<file path="src/rtl/axi_burst_splitter_if.sv">
// rtl/axi_burst_splitter_if.sv - request and burst-command bundle for axi_burst_splitter
// The slave modport is the splitter itself; master is whoever issues requests and takes bursts.
interface axi_burst_splitter_if #(
  parameter int AXI_ADDR_W     = 32,
  parameter int AXI_DATA_W     = 32,
  parameter int TRANSFER_LEN_W = 20
);
  localparam int LOG_B = $clog2(AXI_DATA_W / 8);
  localparam int OFF_W = (LOG_B > 0) ? LOG_B : 1;

  logic                      cmd_valid_i;
  logic                      cmd_ready_o;
  logic [AXI_ADDR_W-1:0]     cmd_addr_i;
  logic [TRANSFER_LEN_W-1:0] cmd_len_i;
  logic                      burst_valid_o;
  logic                      burst_ready_i;
  logic [AXI_ADDR_W-1:0]     burst_addr_o;
  logic [7:0]                burst_len_o;
  logic [2:0]                burst_size_o;
  logic [OFF_W-1:0]          burst_offset_o;
  logic [12:0]               burst_bytes_o;
  logic                      burst_first_o;
  logic                      burst_last_o;
  logic                      busy_o;
  logic                      done_o;

  modport slave (
    input  cmd_valid_i, cmd_addr_i, cmd_len_i, burst_ready_i,
    output cmd_ready_o, burst_valid_o, burst_addr_o, burst_len_o, burst_size_o,
           burst_offset_o, burst_bytes_o, burst_first_o, burst_last_o, busy_o, done_o
  );

  modport master (
    output cmd_valid_i, cmd_addr_i, cmd_len_i, burst_ready_i,
    input  cmd_ready_o, burst_valid_o, burst_addr_o, burst_len_o, burst_size_o,
           burst_offset_o, burst_bytes_o, burst_first_o, burst_last_o, busy_o, done_o
  );
endinterface

</file>
<file path="src/rtl/axi_burst_splitter.sv">
// rtl/axi_burst_splitter.sv - splits a byte-granular transfer into AXI bursts
// Bursts stop at 4 KB boundaries and at MAX_BEATS beats; fields derive from the live address/remaining regs.
module axi_burst_splitter #(
  parameter int AXI_ADDR_W     = 32,
  parameter int AXI_DATA_W     = 32,
  parameter int TRANSFER_LEN_W = 20,
  parameter int MAX_BEATS      = 256
) (
  input  logic                 clk,
  input  logic                 rst_n,
  axi_burst_splitter_if.slave  bus
);
  localparam int B         = AXI_DATA_W / 8;
  localparam int LOG_B     = $clog2(B);
  localparam int OFF_W     = (LOG_B > 0) ? LOG_B : 1;
  localparam int CW        = (TRANSFER_LEN_W > 14) ? TRANSFER_LEN_W : 14;
  localparam int MAX_BYTES = MAX_BEATS * B;
  localparam logic [13:0] CAP = (MAX_BYTES > 4096) ? 14'd4096 : 14'(MAX_BYTES);

  typedef enum logic [1:0] {IDLE, EMIT, DONE} state_t;

  state_t                    state, state_nxt;
  logic [AXI_ADDR_W-1:0]     a;
  logic [TRANSFER_LEN_W-1:0] r;
  logic                      first;

  logic [13:0] off, base, lim, room, bytes, span;
  logic [7:0]  len;
  logic        last;

  always_comb begin
    off   = 14'(a[11:0] & 12'(B - 1));
    base  = 14'(a[11:0]) - off;
    lim   = 14'd4096 - base;
    if (lim > CAP)
      lim = CAP;
    // lim is at least one beat and off < B, so room is never zero
    room  = lim - off;
    bytes = (CW'(r) < CW'(room)) ? 14'(r) : room;
    span  = off + bytes + 14'(B - 1);
    len   = 8'((span >> LOG_B) - 14'd1);
    last  = (CW'(bytes) == CW'(r));
  end

  always_comb begin
    state_nxt          = state;
    bus.cmd_ready_o    = 1'b0;
    bus.burst_valid_o  = 1'b0;
    bus.burst_addr_o   = '0;
    bus.burst_len_o    = '0;
    bus.burst_size_o   = '0;
    bus.burst_offset_o = '0;
    bus.burst_bytes_o  = '0;
    bus.burst_first_o  = 1'b0;
    bus.burst_last_o   = 1'b0;
    bus.busy_o         = 1'b0;
    bus.done_o         = 1'b0;
    case (state)
      IDLE: begin
        bus.cmd_ready_o = 1'b1;
        if (bus.cmd_valid_i)
          state_nxt = (bus.cmd_len_i == '0) ? DONE : EMIT;
      end
      EMIT: begin
        bus.burst_valid_o  = 1'b1;
        bus.busy_o         = 1'b1;
        bus.burst_addr_o   = a;
        bus.burst_len_o    = len;
        bus.burst_size_o   = 3'(LOG_B);
        bus.burst_offset_o = OFF_W'(off);
        bus.burst_bytes_o  = 13'(bytes);
        bus.burst_first_o  = first;
        bus.burst_last_o   = last;
        if (bus.burst_ready_i && last)
          state_nxt = DONE;
      end
      DONE: begin
        bus.done_o = 1'b1;
        state_nxt  = IDLE;
      end
      default: state_nxt = IDLE;
    endcase
  end

  always_ff @(posedge clk or negedge rst_n) begin
    if (!rst_n)
      state <= IDLE;
    else
      state <= state_nxt;
  end

  always_ff @(posedge clk or negedge rst_n) begin
    if (!rst_n) begin
      a     <= '0;
      r     <= '0;
      first <= 1'b0;
    end else if (state == IDLE && bus.cmd_valid_i) begin
      a     <= bus.cmd_addr_i;
      r     <= bus.cmd_len_i;
      first <= 1'b1;
    end else if (state == EMIT && bus.burst_ready_i) begin
      a     <= a + AXI_ADDR_W'(bytes);
      r     <= r - TRANSFER_LEN_W'(bytes);
      first <= 1'b0;
    end
  end
endmodule

</file>
<file path="src/flat_wrapper.sv">
// flat-port wrapper written by rule: the top's interface ports become plain ports
module axi_burst_splitter_flat 
#(
  parameter int AXI_ADDR_W     = 32,
  parameter int AXI_DATA_W     = 32,
  parameter int TRANSFER_LEN_W = 20,
  parameter int MAX_BEATS      = 256
)
  (clk, rst_n, bus_cmd_valid_i, bus_cmd_addr_i, bus_cmd_len_i, bus_burst_ready_i, bus_cmd_ready_o, bus_burst_valid_o, bus_burst_addr_o, bus_burst_len_o, bus_burst_size_o, bus_burst_offset_o, bus_burst_bytes_o, bus_burst_first_o, bus_burst_last_o, bus_busy_o, bus_done_o);
  axi_burst_splitter_if #(.AXI_ADDR_W(AXI_ADDR_W), .AXI_DATA_W(AXI_DATA_W), .TRANSFER_LEN_W(TRANSFER_LEN_W)) bus_i ();
  input  logic clk;
  input  logic rst_n;
  input wire logic [$bits(bus_i.cmd_valid_i)-1:0] bus_cmd_valid_i;
  input wire logic [$bits(bus_i.cmd_addr_i)-1:0] bus_cmd_addr_i;
  input wire logic [$bits(bus_i.cmd_len_i)-1:0] bus_cmd_len_i;
  input wire logic [$bits(bus_i.burst_ready_i)-1:0] bus_burst_ready_i;
  output wire logic [$bits(bus_i.cmd_ready_o)-1:0] bus_cmd_ready_o;
  output wire logic [$bits(bus_i.burst_valid_o)-1:0] bus_burst_valid_o;
  output wire logic [$bits(bus_i.burst_addr_o)-1:0] bus_burst_addr_o;
  output wire logic [$bits(bus_i.burst_len_o)-1:0] bus_burst_len_o;
  output wire logic [$bits(bus_i.burst_size_o)-1:0] bus_burst_size_o;
  output wire logic [$bits(bus_i.burst_offset_o)-1:0] bus_burst_offset_o;
  output wire logic [$bits(bus_i.burst_bytes_o)-1:0] bus_burst_bytes_o;
  output wire logic [$bits(bus_i.burst_first_o)-1:0] bus_burst_first_o;
  output wire logic [$bits(bus_i.burst_last_o)-1:0] bus_burst_last_o;
  output wire logic [$bits(bus_i.busy_o)-1:0] bus_busy_o;
  output wire logic [$bits(bus_i.done_o)-1:0] bus_done_o;
  assign bus_i.cmd_valid_i = bus_cmd_valid_i;
  assign bus_i.cmd_addr_i = bus_cmd_addr_i;
  assign bus_i.cmd_len_i = bus_cmd_len_i;
  assign bus_i.burst_ready_i = bus_burst_ready_i;
  assign bus_cmd_ready_o = bus_i.cmd_ready_o;
  assign bus_burst_valid_o = bus_i.burst_valid_o;
  assign bus_burst_addr_o = bus_i.burst_addr_o;
  assign bus_burst_len_o = bus_i.burst_len_o;
  assign bus_burst_size_o = bus_i.burst_size_o;
  assign bus_burst_offset_o = bus_i.burst_offset_o;
  assign bus_burst_bytes_o = bus_i.burst_bytes_o;
  assign bus_burst_first_o = bus_i.burst_first_o;
  assign bus_burst_last_o = bus_i.burst_last_o;
  assign bus_busy_o = bus_i.busy_o;
  assign bus_done_o = bus_i.done_o;
  axi_burst_splitter #(.AXI_ADDR_W(AXI_ADDR_W), .AXI_DATA_W(AXI_DATA_W), .TRANSFER_LEN_W(TRANSFER_LEN_W), .MAX_BEATS(MAX_BEATS)) u_core (.clk(clk), .rst_n(rst_n), .bus(bus_i));
endmodule
</file>
<file path="config.mk">
export PLATFORM = asap7
export DESIGN_NAME = axi_burst_splitter_flat
export DESIGN_NICKNAME = d
export VERILOG_FILES = /design/src/rtl/axi_burst_splitter_if.sv /design/src/rtl/axi_burst_splitter.sv /design/src/flat_wrapper.sv
export SDC_FILE = /design/constraint.sdc
export NUM_CORES = 1
export LEC_CHECK = 0
export BUFFER_PORTS_ARGS = -buffer_cell BUFx2_ASAP7_75t_R
export CORE_MARGIN = 1
export CORE_UTILIZATION = 45
export CORNER = TC
export CTS_BUF_LIST = BUFx8_ASAP7_75t_R
export CTS_CLUSTER_DIAMETER = 10
export DETAILED_ROUTE_END_ITERATION = 12
export PLACE_DENSITY = 0.75
export REMOVE_ABC_BUFFERS = 1
export SYNTH_ARGS = -nofsm -noshare
export SYNTH_HDL_FRONTEND = slang
export SYNTH_SLANG_ARGS = --single-unit
export TNS_END_PERCENT = 100
</file>
<file path="constraint.sdc">
# times in ps, capacitances in fF
create_clock -name clk -period 980 [get_ports clk]
set_input_delay 196 -clock clk [delete_from_list [all_inputs] [get_ports clk]]
set_output_delay 196 -clock clk [all_outputs]
set_load 5 [all_outputs]
</file>
-- Word level (Yosys, flattened, before mapping)
Index checks and enable logic that the tools add are counted.
- output and inout port bits: 64
- register bits after elaboration: 55
- input bits: 56
- word-level logic and storage cells: 48
- reductions and logical operators: 7
- $add $sub $neg: 8
- mux-type cells: 22
- equality and inequality tests: 5
- magnitude comparators: 2
- operator list (kind ; number):
    $mux 32 ; 3
    $mux 20 ; 2
    $add 32x14->32 ; 1
    $mux 14 ; 2
    $eq 14x20->1 ; 1
    $logic_not 20->1 ; 1
    $lt 20x14->1 ; 1
    $sub 20x14->20 ; 1
    $gt 14x11->1 const B ; 1
    $sub 13x14->14 const A ; 1
    $sub 14x2->14 ; 1
    $mux 13 ; 1
    $sub 12x2->13 ; 1
    $add 10x2->10 const B ; 1
    $add 2x10->10 ; 1
    $mux 2 ; 5
    $mux 8 ; 1
    $sub 8x1->8 const B ; 1
    $mux 1 ; 7
    $pmux 2 s2 ; 1
    $logic_and 1x1->1 ; 3
    $eq 2x1->1 const B ; 1
    $eq 2x2->1 const B ; 1
    $logic_not 2->1 ; 1
    other kinds (4) ; 4

-- Logic depth before layout (Yosys ltp)
- word-level depth: 11
- mapped depth: 23
- gate-level depth less buffers: 20

-- Least setup slack after synthesis
Ideal clock, no wire load.
- path kind: flip-flop to output port
- from: reg u_core.a[1]
- to: out bus_burst_len_o[7]
- buffers on the path: 5
- path slack: 120.6 ps
- stages on the path, launching flop included: 21
- data arrival time: 663.4 ps
- required time: 784.0 ps
- cell sequence: DFFASRHQNx1 > BUFx6f > OA211x2 > BUFx6f > AO31x2 > OA21x2 > OR4x1 > OR4x1 > AO221x1 > BUFx6f > BUFx2 > AND2x2 > OA211x2 > FAx1 > BUFx2 > OR4x1 > INVx1 > OAI21x1 > OA21x2 > XNOR2x2 > AND2x2
- longest elaborated chain between the ends: 11
- RTL lines (item ; line ; source):
    start, declared ; axi_burst_splitter.sv:23 ; logic [AXI_ADDR_W-1:0] a;
    start signal, assigned ; axi_burst_splitter.sv:98 ; a <= bus.cmd_addr_i;
    start signal, assigned ; axi_burst_splitter.sv:102 ; a <= a + AXI_ADDR_W'(bytes);
    $sub 12x2->13 ; axi_burst_splitter.sv:33 ; base = 14'(a[11:0]) - off;
    $sub 13x14->14 ; axi_burst_splitter.sv:34 ; lim = 14'd4096 - base;
    $gt 14x11->1 ; axi_burst_splitter.sv:35 ; if (lim > CAP)
    $mux 14 ; axi_burst_splitter.sv:35 ;
    $sub 14x2->14 ; axi_burst_splitter.sv:38 ; room = lim - off;
    $lt 20x14->1 ; axi_burst_splitter.sv:39 ; bytes = (CW'(r) < CW'(room)) ? 14'(r) : room;
    $mux 14 ; axi_burst_splitter.sv:39 ;
    $add 2x10->10 (*) ; axi_burst_splitter.sv:40 ; span = off + bytes + 14'(B - 1);
    $add 10x2->10 (*) ; axi_burst_splitter.sv:40 ;
    $sub 8x1->8 (*) ; axi_burst_splitter.sv:41 ; len = 8'((span >> LOG_B) - 14'd1);
    $mux 8 (*) ; axi_burst_splitter.sv:58 ; case (state)
    end, declared ; flat_wrapper.sv:20 ; output wire logic [$bits(bus_i.burst_len_o)-1:0] bus_burst_len_o;
Mark *: on every way between the ends. The rest lies on a longest branch, timed or not.

-- Worst setup path in the final report
- from: reg u_core.a[1]
- to: out bus_burst_len_o[6]
The elaborated chain is that of the path after synthesis.

==> out/metrics.yaml <==
drt:
  ant_nets: 0
  drc: 0
  viasPerCell: 7.940
  vias: 7996
  routed_wl_um: 2376
  dr.pass1.iters: 4
  initialDrtViolationCount: 227
  wl_per_cell_um: 2.359
timing:
  finalHoldViolCount: 0
  final_max_slew_viol_count: 0
  slew_headroom_pct: 27.06
  setup_viol: 0
  fin_crit_sh_pct: 97.10
  worst_slew_pin_slew_ps: 233.4
  fin_crit_ps: 951.5
  fmax_ghz: 1.051
  rsz0062_at_grt: "no"
  fin_skew_ps: 3.785
setup_path:
  required_ps: 784
  arrival_ps: 756
  rr_worst_depth: 22
  worstSetupPathType: "register to output pin"
  worst-path-max-fanout: 14
  worst_setup_path_start_kind: "register"
  max_stage_delay_ps: 70
  cp_common_cell: "OR4x1"
  path_cells: "BUFx6f > BUFx3 > AND5x1 > AOI21x1 > AND3x1 > OR4x1 > OR4x1 > AO221x1 > BUFx3 > NAND2x2 > AOI221x1 > OR2x2 > OR4x1 > INVx1 > OAI21x1 > OA21x2 > XOR2x2 > AND2x2 > BUFx2"
  r2r_slack_ps: 151
  end_kind: "output pin"
  crit_path_top_delay_cell: "DFFASRHQNx1"
power:
  powerDensity_nw_per_um2: 9185
  seq_power_share_pct: 12.0
  p_int_uw: 516.9
  power_frac_comb_pct: 83.5
  vdd_drop_max_uv: 3227
  switchingPower_uw: 459.3
  swShare_pct: 47.05
  clkPwrFrac_pct: 4.5
  p_leak_uw: 0.08505
  total_power_uw: 976.3
yosys:
  synth-warning-count: 1
  synth_area_sq_um: 92.39
  ys_ff_latch: 55
  synth.distinct_cells: 46
  seq_area_frac_synth_pct: 22.57
  syn_inst: 744
  avgSynthCellArea_sq_um: 0.1242
cells_and_area:
  multi_input_comb_area_sq_um: 64.27
  drive_above_1_share_pct: 42.97
  final_util_pct: 53.10
  fillers: 1136
  nets: 961
  final_cell_mix: "115 x BUFx2, 55 x AO21x1, 55 x DFFASRHQNx1, 55 x TIEHIx1, 49 x AND2x2"
  syn2layout_area_growth_pct: 15.04
  regArea_sq_um: 20.85
  layout_commonest_cell: "BUFx2"
  n_antenna_cell: 0
cts:
  cts_max_path_buffers: 2
  cts_buffers: 5
  cts_tree: "built"
  clock_latency_ps: 53
  cts_root_buf: "BUFx8"
  clock_sinks: 55
  ctsHtreeMaxLevel: 2
  cts_hold_buffers: 0
  path_clk_slew_ps: 20
floorplanning:
  io_pins: 120
  start_util_pct: 46.16
  die_area_sq_um: 266.6
  fp.dieW_um: 16.33
  rows: 52
  die_height_um: 16.33
  core_area_sq_um: 200.2
global_route:
  grt_pass1_wl_um: 3672
  grt.overflow.total: 0
  grt_start_max_net_pins: 56
  grt_pass1_vias: 7254
  track_usage_pct: 10.71
hold_path:
  hold-path-cell-count: 1
  hold_class: "register to register"
placement:
  place.gp.congestion: 0.6309
  dpl.hpwl_um: 1779
  port_buffers: 115
run_status:
  status: "complete, no violations"
job:
  maxCapViolCount: 0
==> layer usage <==
layer	global-route usage, %	wire (um)	up-vias
M6	0	0	0
M2	24.84	853	4374
M7	0	0	-
M5	3.138	113	2
M4	2.060	243	101
M1	-	-	2942
M3	21.90	1165	577
==> Yosys cell counts, drive strengths merged <==
library cell	count	area share (%)
AND2	49	4.6
AND3	49	4.7
AND4	12	1.3
AND5	9	1.1
AO21	56	5.3
AO211	5	1.3
AO22	2	0.28
AO221	12	1.9
AO222	4	0.76
AO31	7	1.8
AO32	14	1.8
AO33	2	0.32
AOI21	20	2.5
AOI211	6	1.1
AOI221	1	0.22
BUF	63	5.6
DFFASRHQN	55	23
FA	2	0.44
INV	46	2.2
MAJ	6	0.85
NAND2	27	2.6
NAND3	4	0.69
NOR2	48	4.5
NOR3	2	0.35
OA21	38	4.2
OA211	18	2.3
OA22	2	0.32
OA31	4	0.95
OA33	1	0.16
OAI21	16	2.0
OAI22	3	0.47
OR2	24	2.3
OR3	38	3.6
OR4	22	2.4
OR5	14	1.8
TIEHI	1	0.047
TIELO	1	0.047
XNOR2	49	8.5
XOR2	12	2.1
==> final timing paths <==
kind | start | endpoint
max reg2reg | u_core.a[1] | u_core.a[26]
min | u_core.first | u_core.first
min in group asynchronous | rst_n | u_core.a[20]
min reg2reg | u_core.first | u_core.first
max in group asynchronous | rst_n | u_core.r[12]
max | u_core.a[1] | bus_burst_len_o[6]
==> registers in the layout, summed over array words and instances (netlist names) <==
register and cells:
u_core.first 1, u_core.a 32, u_core.state 2, u_core.r 20
==> cells by family (layout without fill, tap and decap cells) <==
kind of cell | after synthesis | after routing | synth area share (%)
AOI/OAI and AO/OA | 211 | 211 | 27.63
buffers and inverters | 109 | 211 | 7.780
other | 2 | 59 | 0.09468
xor gates and xnor gates | 61 | 61 | 10.60
DFF | 55 | 55 | 22.57
adders and majority gates | 8 | 8 | 1.294
and+or+nand+nor | 298 | 298 | 30.03
==> timing repair <==
action / 4_1_cts / 5_1_grt
setup endpoints to repair: 7 / 3
setup buffers: 1 / 11
pin swaps: 1 / 1
gates resized for setup: 0 / 0
==> per-stage QoR <==
stage          worst slack [ps]  hold slack (ps)  std cells  setup TNS (ps)  area, sq um
2_1_floorplan            -21.95            59.09        738          -47.40        89.71
3_3_place_gp              9.424            61.81        988               0        103.9
3_5_place_dp             -2.069            61.84        988          -2.069        103.9
4_1_cts                   7.169            61.32        996               0        105.3
5_1_grt                   9.858            63.05       1007               0        106.3
6_report                  28.46            61.15       1007               0        106.3
==> critical path: cells and delay by family (launching register included) <==
kind	cells	cell delay (ps)
buf+inv	5	140
simple gates	8	302
compound gates	5	147
xor+xnor	1	32
flops	1	70
==> power by group through the flow <==
| stage | Clock [uW] | Combinational [uW] | Sequential (uW) |
|---|---|---|---|
| after floorplan | 0 | 666 | 127 |
| final | 43.8 | 815 | 117 |
| after global routing | 46.1 | 844 | 119 |
| after global placement | 0 | 799 | 121 |
| after detailed placement | 0 | 802 | 121 |
| after CTS | 44.3 | 806 | 119 |
==> layout make-up <==
| cell class | count | share of cell area (%) |
|---|---|---|
| inverters | 46 | 1.893 |
| clock inverters | 2 | 0.3841 |
| tie cells | 59 | 2.428 |
| well taps | 104 | 2.853 |
| flip-flops and latches | 55 | 19.62 |
| multi-input cells | 578 | 60.47 |
| clock buffers | 5 | 0.8230 |
| repair buffers | 158 | 11.54 |
Power figures use the tool's default switching activity.
